### src/rtl/mem_stage_ctrl.sv
// rtl/mem_stage_ctrl.sv - MEM stage controller: data-memory access, PC redirect, MEM/WB register
//
// Purpose: consumes the EX/MEM pipeline register, runs one data-memory access per
// load/store over a req/ack bus with wait states and a timeout, resolves the
// branch/jump redirect and loads the MEM/WB pipeline register.
//
// Ports:
//   clkMEMWB, rstMEMWB_n         clock (rising edge), asynchronous active-low reset
//   Wb2, Branch, MemRead,        EX/MEM control
//   MemWrite, jump_out
//   tMux32, ZFtAND, AluRes,      EX/MEM data: branch target, zero flag, ALU result,
//   tWriteData, toMEMWB,         store data, destination register, jump target
//   jaddress_out
//   dmem_rdata, dmem_ack         data-memory response (ack is a one-cycle pulse)
//   err_clr                      clears the sticky bus_err flag
//   dmem_req/we/addr/wdata       registered data-memory request
//   PCSrc, pc_target             PC mux redirect (combinational)
//   stall_mem                    freezes IF/ID/EX and EX/MEM
//   Wb3, ReadData, AluResWB,     MEM/WB pipeline register
//   rdWB
//   bus_err                      sticky misalignment/timeout error

module mem_stage_ctrl #(
    parameter int TIMEOUT = 15,
    parameter int CNT_W   = 8
) (
    input  logic        clkMEMWB,
    input  logic        rstMEMWB_n,
    input  logic [1:0]  Wb2,
    input  logic        Branch,
    input  logic        MemRead,
    input  logic        MemWrite,
    input  logic [31:0] tMux32,
    input  logic        ZFtAND,
    input  logic [31:0] AluRes,
    input  logic [31:0] tWriteData,
    input  logic [4:0]  toMEMWB,
    input  logic        jump_out,
    input  logic [31:0] jaddress_out,
    input  logic [31:0] dmem_rdata,
    input  logic        dmem_ack,
    input  logic        err_clr,
    output logic        dmem_req,
    output logic        dmem_we,
    output logic [31:0] dmem_addr,
    output logic [31:0] dmem_wdata,
    output logic        PCSrc,
    output logic [31:0] pc_target,
    output logic        stall_mem,
    output logic [1:0]  Wb3,
    output logic [31:0] ReadData,
    output logic [31:0] AluResWB,
    output logic [4:0]  rdWB,
    output logic        bus_err
);

    typedef enum logic {IDLE, BUSY} state_t;

    localparam logic [CNT_W-1:0] CNT_LAST = CNT_W'(TIMEOUT - 1);

    state_t            state_q, state_d;
    logic [CNT_W-1:0]  cnt_q, cnt_d;
    logic              done_q, done_d;
    logic              req_q, req_d;
    logic              we_q, we_d;
    logic [31:0]       addr_q, addr_d;
    logic [31:0]       wdata_q, wdata_d;
    logic [1:0]        wb3_q, wb3_d;
    logic [31:0]       rdata_q, rdata_d;
    logic [31:0]       alu_q, alu_d;
    logic [4:0]        rd_q, rd_d;
    logic              err_q, err_d;
    logic              err_set;

    logic access;
    logic misaligned;

    assign access     = MemRead | MemWrite;
    assign misaligned = access & (AluRes[1:0] != 2'b00);

    // Redirect is purely combinational; jump wins over a taken branch.
    assign PCSrc     = jump_out | (Branch & ZFtAND);
    assign pc_target = jump_out ? jaddress_out : tMux32;

    always_comb begin
        state_d   = state_q;
        cnt_d     = cnt_q;
        done_d    = done_q;
        req_d     = req_q;
        we_d      = we_q;
        addr_d    = addr_q;
        wdata_d   = wdata_q;
        wb3_d     = wb3_q;
        rdata_d   = rdata_q;
        alu_d     = alu_q;
        rd_d      = rd_q;
        err_set   = 1'b0;
        stall_mem = 1'b0;

        case (state_q)
            IDLE: begin
                if (done_q) begin
                    // EX/MEM still shows the instruction just served: emit a bubble
                    // and wait for the pipeline to advance.
                    wb3_d  = 2'b00;
                    done_d = 1'b0;
                end else if (misaligned) begin
                    err_set = 1'b1;
                    wb3_d   = 2'b00;
                    alu_d   = AluRes;
                    rd_d    = toMEMWB;
                end else if (access) begin
                    stall_mem = 1'b1;
                    req_d     = 1'b1;
                    we_d      = MemWrite;
                    addr_d    = AluRes;
                    wdata_d   = tWriteData;
                    cnt_d     = '0;
                    wb3_d     = 2'b00;
                    alu_d     = AluRes;
                    rd_d      = toMEMWB;
                    state_d   = BUSY;
                end else begin
                    wb3_d = Wb2;
                    alu_d = AluRes;
                    rd_d  = toMEMWB;
                end
            end

            BUSY: begin
                stall_mem = 1'b1;
                // Ack is checked first so it wins over a simultaneous timeout.
                if (dmem_ack) begin
                    req_d   = 1'b0;
                    wb3_d   = Wb2;
                    alu_d   = AluRes;
                    rd_d    = toMEMWB;
                    if (!we_q) begin
                        rdata_d = dmem_rdata;
                    end
                    done_d  = 1'b1;
                    state_d = IDLE;
                end else if (cnt_q == CNT_LAST) begin
                    req_d   = 1'b0;
                    err_set = 1'b1;
                    wb3_d   = 2'b00;
                    done_d  = 1'b1;
                    state_d = IDLE;
                end else begin
                    cnt_d = cnt_q + 1'b1;
                    wb3_d = 2'b00;
                end
            end

            default: begin
                state_d = IDLE;
                req_d   = 1'b0;
            end
        endcase

        if (err_set) begin
            err_d = 1'b1;
        end else if (err_clr) begin
            err_d = 1'b0;
        end else begin
            err_d = err_q;
        end
    end

    always_ff @(posedge clkMEMWB or negedge rstMEMWB_n) begin
        if (!rstMEMWB_n) begin
            state_q <= IDLE;
            cnt_q   <= '0;
            done_q  <= 1'b0;
            req_q   <= 1'b0;
            we_q    <= 1'b0;
            addr_q  <= '0;
            wdata_q <= '0;
            wb3_q   <= '0;
            rdata_q <= '0;
            alu_q   <= '0;
            rd_q    <= '0;
            err_q   <= 1'b0;
        end else begin
            state_q <= state_d;
            cnt_q   <= cnt_d;
            done_q  <= done_d;
            req_q   <= req_d;
            we_q    <= we_d;
            addr_q  <= addr_d;
            wdata_q <= wdata_d;
            wb3_q   <= wb3_d;
            rdata_q <= rdata_d;
            alu_q   <= alu_d;
            rd_q    <= rd_d;
            err_q   <= err_d;
        end
    end

    assign dmem_req   = req_q;
    assign dmem_we    = we_q;
    assign dmem_addr  = addr_q;
    assign dmem_wdata = wdata_q;
    assign Wb3        = wb3_q;
    assign ReadData   = rdata_q;
    assign AluResWB   = alu_q;
    assign rdWB       = rd_q;
    assign bus_err    = err_q;

endmodule

### config.mk
export PLATFORM = ihp-sg13g2
export DESIGN_NAME = mem_stage_ctrl
export DESIGN_NICKNAME = d
export VERILOG_FILES = /design/src/rtl/mem_stage_ctrl.sv
export SDC_FILE = /design/constraint.sdc
export NUM_CORES = 1
export LEC_CHECK = 0
export BUFFER_PORTS_ARGS = -buffer_cell sg13g2_buf_2
export CAP_MARGIN = 25
export CORE_ASPECT_RATIO = 0.7
export CORE_MARGIN = 20
export CORE_UTILIZATION = 25
export CTS_CLUSTER_SIZE = 8
export DETAILED_ROUTE_END_ITERATION = 10
export MAX_ROUTING_LAYER = Metal4
export PLACE_DENSITY = 0.61
export RECOVER_POWER = 50
export SYNTH_ARGS = -nofsm -noshare
export SYNTH_HDL_FRONTEND = slang
export SYNTH_SLANG_ARGS = --single-unit
### constraint.sdc
create_clock -name clkMEMWB -period 0.95 [get_ports clkMEMWB]
set_input_delay 0.2375 -clock clkMEMWB [delete_from_list [all_inputs] [get_ports clkMEMWB]]
set_output_delay 0.2375 -clock clkMEMWB [all_outputs]
set_load 0.02 [all_outputs]
==> summary.md, run 1 <==
| Metric | Value |
|---|---|
| Status | finished, violations left |
| Failing checks | max-fanout violations, negative setup slack |
| Detailed Route Iter0 Violations | about 100 |
| Synth-to-layout area growth | 70.0% |
| Setup slack after placement | -259 ps |
| Syn. warnings | 1 |
| Routed length on Metal2 | approximately 18,000 µm |
| Clock tree from TritonCTS | done |
| Via-per-instance ratio | 5.45 |
| Number of global-route vias before repair | roughly 5,500 |
| Sequential share of the synthesized area | 0.643 |
| Number of max-cap violations | 0 |
| Floorplan die height | roughly 220 µm |
| Max_slew headroom | 0.896 |
| Synth Register Bits | about 150 |
| Cell-by-cell trace of the critical path | buf_2 -> nor3_2 -> or2_1 -> buf_8 |
| Post-DP HPWL | between 20,000 and 30,000 µm |
| Mapped Nets | approximately 580 |
| Critical-path cell with the highest stage delay | sg13g2_dfrbpq_1 |
| Skew final | around 6.2 ps |
| Final Net Count | 1,063 |
| Port bufs | ~350 |
| Total leakage power | about 1800 nW |
| Design area | roughly 0.019 mm² |
| H-Tree Depth | 5 |
| Max Clk Rate | ~900 MHz |
| Class of the tightest hold or removal check | in -> reg |
| Critical Path Sink Type | output pin |
| Delay contributed by the slowest stage of the critical path | about 170 ps |
| ANT nets after route | 0 |
| Peak supply drop | 0.0128 V |
| Fraction of the cycle the final worst path needs | 1.17 |
| Leftover overflow at the end of global routing | 0 |
| Number of I/O pins | approximately 350 |
| DR WL Metal4 | approximately 41 µm |
| Unrepaired setup endpoints after global routing | yes |
| Part of the total power dissipated in the clock network | 0.263 |
| DRC violations left | 0 |
| Placed Cells | between 800 and 900 |
| Core region area | around 0.044 mm² |
| Final Non-Filler Cells | approximately 900 |
| Wirelength, routed | about 34,000 µm |
| Clock buffers created by TritonCTS | ~50 |
| Routed length per placed instance | 37.8 µm |
| Total power density per cell area | ~1400 mW/mm² |
| Reported net switching power | roughly 6 mW |
| Global-route wire length before repair | about 46,000 µm |
| Vias post-DR | just under 5,000 |
| Number of tap cells inserted | 0 |
| Insertion delay to the later sink of the worst-skew pair | 370 ps |
| Fraction of layout cells with a size suffix above 1 | 0.612 |
| Share of total power in sequential cells | 0.451 |
| Routability congestion estimate | 0.708 |
| Final Hold Vio Count | 0 |
| Critical Setup Path Class | reg -> out |
| Number of antenna violations at the first check in global routing | 0 |
| Post-Synthesis Mean Instance Area | 27.8 µm² |
| Iteration count of the initial detailed-routing pass | 4 |
| Internal Power | between 20 and 25 mW |
| Final-layout worst hold slack | roughly 61 ps |
| Relative contribution of combinational cells to total power | 0.286 |
| Full die area | ~0.064 mm² |
| Transition time at the pin with the least slew margin | around 260 ps |
| Setup total negative slack | -2870 ps |
| Crit path buffers/inverters | 2 |
| Combined global-route utilization of all metal layers | 0.0909 |
| Final worst slack | -162 ps |
| Cell area after placement | around 0.015 mm² |
| Starting utilization of the core area | 0.256 |
| Number of library cell types mapped by synthesis | 26 |
| Diodes inserted | 0 |
| Max-fanout violation count | 1 |
| Die width | 294 µm |
| Final Max Slew Viols | 0 |
| Number of buffers between clock root and the deepest sink | 3 |
| Clock-pin slew on the worst setup and hold paths | about 30 ps |
| Post-synthesis instance area | 0.0113 mm² |
| Share of total power consumed by net switching | 0.224 |
| Placement row count | 46 |
| Crit-path max FO | 2 |
| Setup crit start kind | register |
| Final setup violation count | 82 |
| CP arrival | ~870 ps |
| Clock Sink Count | between 100 and 150 |
| Required time reported for the critical path endpoint | around 700 ps |
| Clock Tree Root | sg13g2_buf_8 |
| Post-layout min period | roughly 1100 ps |
| Cells after synthesis | 405 |
| Metal3 Routed Length | approximately 16,000 µm |
| Pin count of the biggest net entering global routing | 17 |
| Family of cells with the greatest summed delay on the critical path | simple AND/OR/NAND/NOR gates |
-- flip-flops by register name, indices dropped and copies added, names as in the netlist --
signal and count:
Wb3 2, state_q 1, dmem_addr 32, AluResWB 32
bus_err 1, ReadData 32, done_q 1, rdWB 5
dmem_we 1, cnt_q 8, dmem_req 1, dmem_wdata 32
-- cell usage in the layout (no fill, tap or decap), types with 6 or more instances in the layout --
cell type and instances:
sg13g2_buf_2 247, sg13g2_mux2_1 164, sg13g2_buf_8 153, sg13g2_dfrbpq_2 99, sg13g2_buf_1 62, sg13g2_dfrbpq_1 49, sg13g2_buf_16 35, sg13g2_inv_1 18
sg13g2_and2_1 8, sg13g2_nand3_1 7, sg13g2_o21ai_1 6
-- synth_stat cells, drive strengths merged --
library cell,count,share of area
inv,6,0.0029
a21o,5,0.0056
dfrbpq,148,0.64
nand3b,1,0.0011
nor2b,5,0.0040
o21ai,6,0.0048
nand2b,1,0.00080
xnor2,3,0.0039
or2,2,0.0016
buf,24,0.033
nor3,1,0.00080
a221oi,1,0.0013
nand2,3,0.0019
and2,8,0.0064
and4,1,0.0013
nor2,7,0.0051
nand4,5,0.0048
mux2,165,0.27
a21oi,2,0.0016
a22oi,3,0.0029
nand3,7,0.0056
nor4,1,0.0019
-- final timing paths --
check | start | end | slack (ps) | cells past startpoint
max reg2reg | done_q$_DFFE_PN0P_ | AluResWB[30]$_DFFE_PN0P_ | -70 | 6
min reg2reg | dmem_addr[0]$_DFFE_PN0P_ | dmem_addr[0]$_DFFE_PN0P_ | 270 | 1
max in group asynchronous | rstMEMWB_n | AluResWB[19]$_DFFE_PN0P_ | 120 | 3
min | tWriteData[24] | dmem_wdata[24]$_DFFE_PN0P_ | 60 | 2
max | done_q$_DFFE_PN0P_ | stall_mem | -160 | 4
min in group asynchronous | rstMEMWB_n | AluResWB[22]$_DFFE_PN0P_ | 260 | 1
-- cells by family after synthesis --
family                 Yosys count  synth area share
flip-flops                     148             0.643
AND/OR/NAND/NOR                 42            0.0356
AO/OA/AOI/OAI                   17            0.0162
buffers and inverters           30            0.0359
XOR/XNOR                         3           0.00386
multiplexers                   165             0.265
-- repair_timing --
action / in CTS / in global routing
pin swaps: 7 / 13
setup buffers: 6 / 19
resized for setup: 59 / 227
hold buffers: 0 / 2
endpoints found under the setup margin: 129 / 246
hold endpoints to repair: 0 / 2
-- per-stage QoR --
step,util,power (mW)
final,0.435,27.6
after global routing,0.435,28.6
after CTS,0.393,25.2
after detailed placement,0.344,17.4
after global placement,0.344,17.4
after floorplan,-,14.6
-- cell type report --
class                   instances  area (µm²)
inverters                       6        32.7
flip-flops and latches        148        7430
clock buffers                  49        1500
multi-input cells             227        3650
repair buffers                455        6490
fillers                      2532       24900
clock inverters                12        65.3
-- power by group through the flow --
stage | clock network (mW) | registers [mW] | logic (mW)
6_report | 7.27 | 12.5 | 7.90
2_1_floorplan | 0 | 12.9 | 1.75
5_1_grt | 7.69 | 12.6 | 8.27
3_5_place_dp | 0 | 11.9 | 5.54
4_1_cts | 7.33 | 11.9 | 6.00
3_3_place_gp | 0 | 11.9 | 5.51
-- layer usage --
| metal | track usage | share of wire | vias to the layer above |
|---|---|---|---|
| Metal1 | - | - | 2543 |
| Metal2 | 0.155 | 0.54 | 2328 |
| Metal3 | 0.113 | 0.46 | 16 |
| Metal4 | 0 | 0.0012 | 0 |
| Metal5 | - | 0 | - |
No activity file was read; power rests on OpenSTA's default activity.
==> run 2: changes to the inputs <==
Settings changed: PLACE_DENSITY 0.61 to 0.49.
==> run 2 against run 1 <==
- the flow still finishes with violations (max-fanout violations, negative setup slack)
- largest cell class unchanged
- routed wire length decreased by 0.60%
- critical path depth increased by 1
- fmax decreased by 5.4%
- design area increased by 2.1%
- register-to-register slack got worse by 60 ps
- clock skew increased by 10 ps
- die area unchanged
- hold slack got worse by 20 ps
- critical path type unchanged
==> summary.md, run 2 (same netlist as run 1, synthesis figures left out) <==
| Metric | Value |
|---|---|
| Status | finished, violations left |
| Failing checks | max-fanout violations, negative setup slack |
| Commonest non-fill, non-tap cell in the layout | sg13g2_buf_2 |
| Class of the tightest hold or removal check | in -> reg |
| Peak supply drop | 0.0181 V |
| Number of buffers between clock root and the deepest sink | 3 |
| Insertion delay to the later sink of the worst-skew pair | roughly 380 ps |
| Total power density per cell area | between 1000 and 1500 mW/mm² |
| Starting utilization of the core area | 0.256 |
| Max_slew headroom | 0.906 |
| Final Net Count | 1,076 |
| Final Hold Vio Count | 0 |
| Required time reported for the critical path endpoint | between 700 and 800 ps |
| DR WL Metal4 | between 200 and 300 µm |
| H-Tree Depth | 5 |
| Post-DP HPWL | approximately 27,000 µm |
| Synth-to-layout area growth | 73.6% |
| Port bufs | 347 |
| Clock buffers created by TritonCTS | 49 |
| DRC violations left | 0 |
| Wirelength, routed | ~34,000 µm |
| Final Max Slew Viols | 0 |
| Crit-path max FO | 2 |
| Skew final | between 15 and 20 ps |
| Critical Path Sink Type | output pin |
| Final Non-Filler Cells | between 900 and 1,000 |
| Total power draw | 27.7 mW |
| Placed Cells | about 830 |
| Iteration count of the initial detailed-routing pass | 4 |
| Routability congestion estimate | between 0.8 and 0.9 |
| Final setup violation count | 131 |
| Clock Sink Count | 148 |
| Critical Setup Path Class | reg -> out |
| Full die area | ~0.064 mm² |
| Post-layout min period | ~1200 ps |
| ANT nets after route | 0 |
| Number of antenna violations at the first check in global routing | 0 |
| Transition time at the pin with the least slew margin | about 240 ps |
| Most used cell, CP | sg13g2_buf_8 |
| Floorplan die height | roughly 220 µm |
| Delay contributed by the slowest stage of the critical path | ~180 ps |
| Diodes inserted | 0 |
| Combined global-route utilization of all metal layers | 0.0923 |
| Instance count along the most critical hold path | 2 |
| Cell-by-cell trace of the critical path | buf_2 -> buf_8 -> nor3_2 -> or2_1 -> buf_8 |
| Number of max-cap violations | 0 |
| Global-route wire length before repair | roughly 46,000 µm |
| Setup total negative slack | -8750 ps |
| Part of the total power dissipated in the clock network | 0.264 |
| Clock-pin slew on the worst setup and hold paths | about 30 ps |
| Routed length per placed instance | approximately 37 µm |
| Internal Power | ~22 mW |
| Vias post-DR | about 4,900 |
| Number of I/O pins | around 350 |
| CTS Hold Bufs | 0 |
| Detailed Route Iter0 Violations | about 140 |
| Critical-path cell with the highest stage delay | sg13g2_dfrbpq_1 |
| Most frequent cells in the layout | sg13g2_buf_2, sg13g2_mux2_1, sg13g2_buf_8, sg13g2_dfrbpq_2, sg13g2_buf_1 |
| Max-fanout violation count | 1 |
| Total leakage power | around 1800 nW |
| Setup crit start kind | register |
| Clock tree from TritonCTS | done |
| Die width | just under 300 µm |
| Clock Tree Root | sg13g2_buf_8 |
| CP Depth | 5 |
| Setup slack after placement | -180 ps |
| Crit path buffers/inverters | 3 |
| Share of total power in sequential cells | 0.449 |
| Family of cells with the greatest summed delay on the critical path | buffers and inverters |
| R2r worst-path depth | 9 |
| Fraction of layout cells with a size suffix above 1 | 0.615 |
| Routed length on Metal2 | 17,600 µm |
| Relative contribution of combinational cells to total power | 0.287 |
| Unrepaired setup endpoints after global routing | yes |
| Max Clk Rate | between 800 and 900 MHz |
| Number of global-route vias before repair | roughly 5,600 |
| Leftover overflow at the end of global routing | 0 |
| Metal3 Routed Length | 15,800 µm |
| Cell area after placement | between 0.015 and 0.02 mm² |
| Pin count of the biggest net entering global routing | 17 |
| Share of total power consumed by net switching | 0.220 |
| Reported net switching power | between 6 and 7 mW |
| Placement row count | 46 |
| Number of tap cells inserted | 0 |
| Design area | a little under 0.02 mm² |
| CP arrival | between 900 and 1000 ps |
| Via-per-instance ratio | 5.43 |
| Final worst slack | -225 ps |
| Fraction of the cycle the final worst path needs | 1.24 |
| Core region area | approximately 0.044 mm² |
run 2: cell count changes in the layout (fill, tap and decap cells not counted):
cell	before	now
sg13g2_mux2_2	1	0
sg13g2_mux2_1	164	165
sg13g2_buf_2	247	243
sg13g2_buf_8	153	165
sg13g2_dfrbpq_2	99	100
sg13g2_buf_1	62	66
sg13g2_dfrbpq_1	49	48
sg13g2_buf_16	35	39
sg13g2_buf_4	5	4
sg13g2_dlygate4sd3_1	2	0
run 2: repair_timing:
item	in CTS	in global routing
setup endpoints to repair	165	242
gates cloned	0	0
pin swaps	9	11
resized for setup	73	223
setup buffers	10	19
hold endpoints to repair	0	0
run 2: power by group through the flow:
stage / Clock [mW] / Combinational (mW) / Sequential, mW
6_report: 7.30 / 7.94 / 12.4
5_1_grt: 7.79 / 8.35 / 12.6
4_1_cts: 7.41 / 6.04 / 11.9
3_5_place_dp: 0 / 5.59 / 11.8
3_3_place_gp: 0 / 5.59 / 11.9
2_1_floorplan: 0 / 1.75 / 12.9
run 2: worst paths after layout:
path	start	end	slack (ps)
max in group asynchronous	rstMEMWB_n	dmem_addr[3]$_DFFE_PN0P_	100
min in group asynchronous	rstMEMWB_n	dmem_addr[1]$_DFFE_PN0P_	320
hold reg to reg	dmem_addr[0]$_DFFE_PN0P_	dmem_addr[0]$_DFFE_PN0P_	280
setup reg to reg	state_q$_DFF_PN0_	cnt_q[3]$_DFFE_PN0P_	-130
setup / recovery	done_q$_DFFE_PN0P_	stall_mem	-230
hold / removal	Wb2[1]	Wb3[1]$_DFF_PN0_	40
run 2: final cells by class:
type	instances	area, µm²
Clock inverter	12	65.3
Timing Repair Buffer	468	6900
Clock buffer	49	1500
Fill cell	2534	24500
Multi-Input combinational cell	227	3650
Inverter	6	32.7
Sequential cell	148	7430
run 2: worst reg2reg max path: stages (launching register included):
cell             delay (ps)
sg13g2_dfrbpq_2         200
sg13g2_buf_1             80
sg13g2_buf_2             80
sg13g2_buf_1             70
sg13g2_nor2b_2          110
sg13g2_buf_8             90
sg13g2_buf_1             70
sg13g2_nand3_1           90
sg13g2_xnor2_1          110
sg13g2_and2_1            80
run 2: through the flow:
stage,hold WS (ps),utilization
floorplan,315,-
global placement,265,0.350
detailed placement,265,0.350
CTS,17.1,0.402
global route,-23.8,0.444
finish,41.3,0.444
run 2: routing by layer:
| layer | part of all wire | GRT usage | vias up |
|---|---|---|---|
| Metal1 | - | - | 2569 |
| Metal2 | 0.52 | 0.155 | 2341 |
| Metal3 | 0.47 | 0.115 | 30 |
| Metal4 | 0.0088 | 0.00114 | 0 |
| Metal5 | 0 | - | - |
==> run 3: changes to the inputs <==
Settings changed: CELL_PAD_IN_SITES_DETAIL_PLACEMENT set to 1, CELL_PAD_IN_SITES_GLOBAL_PLACEMENT set to 1, PLACE_DENSITY 0.49 to 0.57.
Clock period 0.95 ns to 1.18 ns, I/O delays scaled along.
==> run 3 against run 2 <==
- the flow finishes with violations (max-fanout violations)
- hold slack better by 47 ps
- highest routed layer unchanged
- critical path depth down 1
- power shrank 29%
- die area unchanged
- final cell count fell by 4.8%
- critical path type is now in -> out
- largest cell class unchanged
- sequential share of layout area rose by 6.0 points
==> summary.md, run 3 (same netlist as run 1, synthesis figures left out) <==
| Metric | Value |
|---|---|
| Number of antenna violations at the first check in global routing | 0 |
| Crit path buffers/inverters | 3 |
| Most used cell, CP | sg13g2_buf_2 |
| Routed length per placed instance | around 39 µm |
| Most frequent cells in the layout | sg13g2_buf_2, sg13g2_mux2_1, sg13g2_dfrbpq_1, sg13g2_buf_1, sg13g2_buf_8 |
| H-Tree Depth | 5 |
| CTS Hold Bufs | 0 |
| Final worst slack | between 30 and 40 ps |
| Commonest non-fill, non-tap cell in the layout | sg13g2_buf_2 |
| Combined global-route utilization of all metal layers | 0.0928 |
| Post-DP HPWL | about 28,000 µm |
| Via-per-instance ratio | between 5 and 6 |
| Iteration count of the initial detailed-routing pass | 4 |
| Number of I/O pins | between 300 and 400 |
| Failing checks | max-fanout violations |
| Clock-pin slew on the worst setup and hold paths | roughly 30 ps |
| Number of global-route vias before repair | about 5,600 |
| Vias post-DR | between 4,000 and 5,000 |
| Final-layout fill cell count | a little under 3,000 |
| Placed Cells | 803 |
| Diodes inserted | 0 |
| Synth-to-layout area growth | 46.3% |
| Clock Sink Count | around 150 |
| Port bufs | between 300 and 400 |
| Leftover overflow at the end of global routing | 0 |
| DRC violations left | 0 |
| Insertion delay to the later sink of the worst-skew pair | between 300 and 400 ps |
| Max-fanout violation count | 1 |
| Number of tap cells inserted | 0 |
| Class of the tightest hold or removal check | in -> reg |
| Wirelength, routed | about 33,000 µm |
| Design area | ~0.017 mm² |
| Final Net Count | 1,032 |
| Cell-by-cell trace of the critical path | buf_2 -> buf_2 -> mux2_1 -> buf_2 |
| Pin count of the biggest net entering global routing | 17 |
| Crit-path max FO | 8 |
| Post-layout min period | about 1100 ps |
| Clock buffers created by TritonCTS | 49 |
| Peak supply drop | slightly above 0.009 V |
| Final Non-Filler Cells | around 870 |
| Unrepaired setup endpoints after global routing | yes |
| Family of cells with the greatest summed delay on the critical path | buffers and inverters |
| Full die area | roughly 0.064 mm² |
| Setup crit start kind | input pin |
| Clock tree from TritonCTS | done |
| Final setup violation count | 0 |
| Fraction of the cycle the final worst path needs | 0.973 |
| Setup slack after placement | -79.0 ps |
| Delay contributed by the slowest stage of the critical path | about 170 ps |
| Detailed Route Iter0 Violations | around 190 |
| Die width | about 290 µm |
| Status | finished, violations left |
| Skew final | ~6.9 ps |
| Critical-path cell with the highest stage delay | sg13g2_mux2_1 |
| Final Hold Vio Count | 0 |
| Setup total negative slack | 0 ps |
| Fraction of layout cells with a size suffix above 1 | 0.498 |
| Cell area after placement | approximately 0.015 mm² |
| Transition time at the pin with the least slew margin | between 200 and 300 ps |
| Critical Path Sink Type | output pin |
| Clock Tree Root | sg13g2_buf_8 |
| Area used by multi-input combinational logic | between 0.003 and 0.004 mm² |
| Routability congestion estimate | ~0.76 |
| Floorplan die height | roughly 220 µm |
| Total power density per cell area | around 1200 mW/mm² |
| FF+latch area | 0.00725 mm² |
| Final-layout worst hold slack | ~90 ps |
| Global-route wire length before repair | 46,700 µm |
| Max Clk Rate | slightly below 900 MHz |
| Total leakage power | between 1500 and 2000 nW |
| Starting utilization of the core area | 0.256 |
| Critical Setup Path Class | in -> out |
| ANT nets after route | 0 |
| Core region area | 0.0441 mm² |
| Max_slew headroom | 0.894 |
| Number of buffers between clock root and the deepest sink | 3 |
| CP arrival | approximately 850 ps |
| Final Max Slew Viols | 0 |
| Placement row count | 46 |
| Required time reported for the critical path endpoint | about 880 ps |
| Number of max-cap violations | 0 |
[run 3: area by class of cell]
cell class | count | share of cell area
repair buffers | 424 | 0.243
multi-input cells | 227 | 0.220
inverters | 6 | 0.00198
flip-flops and latches | 148 | 0.440
clock buffers | 49 | 0.0912
clock inverters | 12 | 0.00396
[run 3: layer usage]
metal | vias to the layer above | GRT usage | wire (µm)
Metal5 | - | - | 0
Metal4 | 0 | 0 | 125
Metal3 | 16 | 0.114 | 15400
Metal2 | 2201 | 0.160 | 17800
Metal1 | 2477 | - | -
[run 3: metrics by stage]
| stage | power, mW | util |
|---|---|---|
| finish | 19.7 | 0.374 |
| global route | 20.5 | 0.374 |
| CTS | 19.9 | 0.376 |
| detailed placement | 14.0 | 0.340 |
| global placement | 14.0 | 0.340 |
| floorplan | 11.8 | - |
[run 3: timing repair]
item,CTS,global route
endpoints found under the hold margin,0,0
resized for setup,2,7
setup buffers,0,2
pin swaps,0,1
setup endpoints to repair,1,52
[run 3: final timing paths]
check	startpoint	endpoint	slack [ps]	cells past startpoint
setup / recovery	jump_out	pc_target[18]	30	4
hold reg to reg	dmem_addr[1]$_DFFE_PN0P_	dmem_addr[1]$_DFFE_PN0P_	270	1
min in group asynchronous	rstMEMWB_n	dmem_addr[27]$_DFFE_PN0P_	420	2
hold / removal	Wb2[1]	Wb3[1]$_DFF_PN0_	90	2
setup reg to reg	done_q$_DFFE_PN0P_	dmem_addr[9]$_DFFE_PN0P_	70	6
max in group asynchronous	rstMEMWB_n	ReadData[24]$_DFFE_PN0P_	230	4
[run 3: worst reg2reg max path: cells and delay by family (launching register included)]
kind,cells,stage delay (ps)
multiplexers,1,160
buffers and inverters,3,400
AND/OR/NAND/NOR,2,240
flip-flops,1,200
[run 3: power breakdown]
part | switching (mW) | total (mW) | internal [mW]
sequential | 0.564 | 9.51 | 8.94
combinational | 2.18 | 4.32 | 2.14
clock | 1.81 | 5.86 | 4.05
total | 4.55 | 19.7 | 15.1
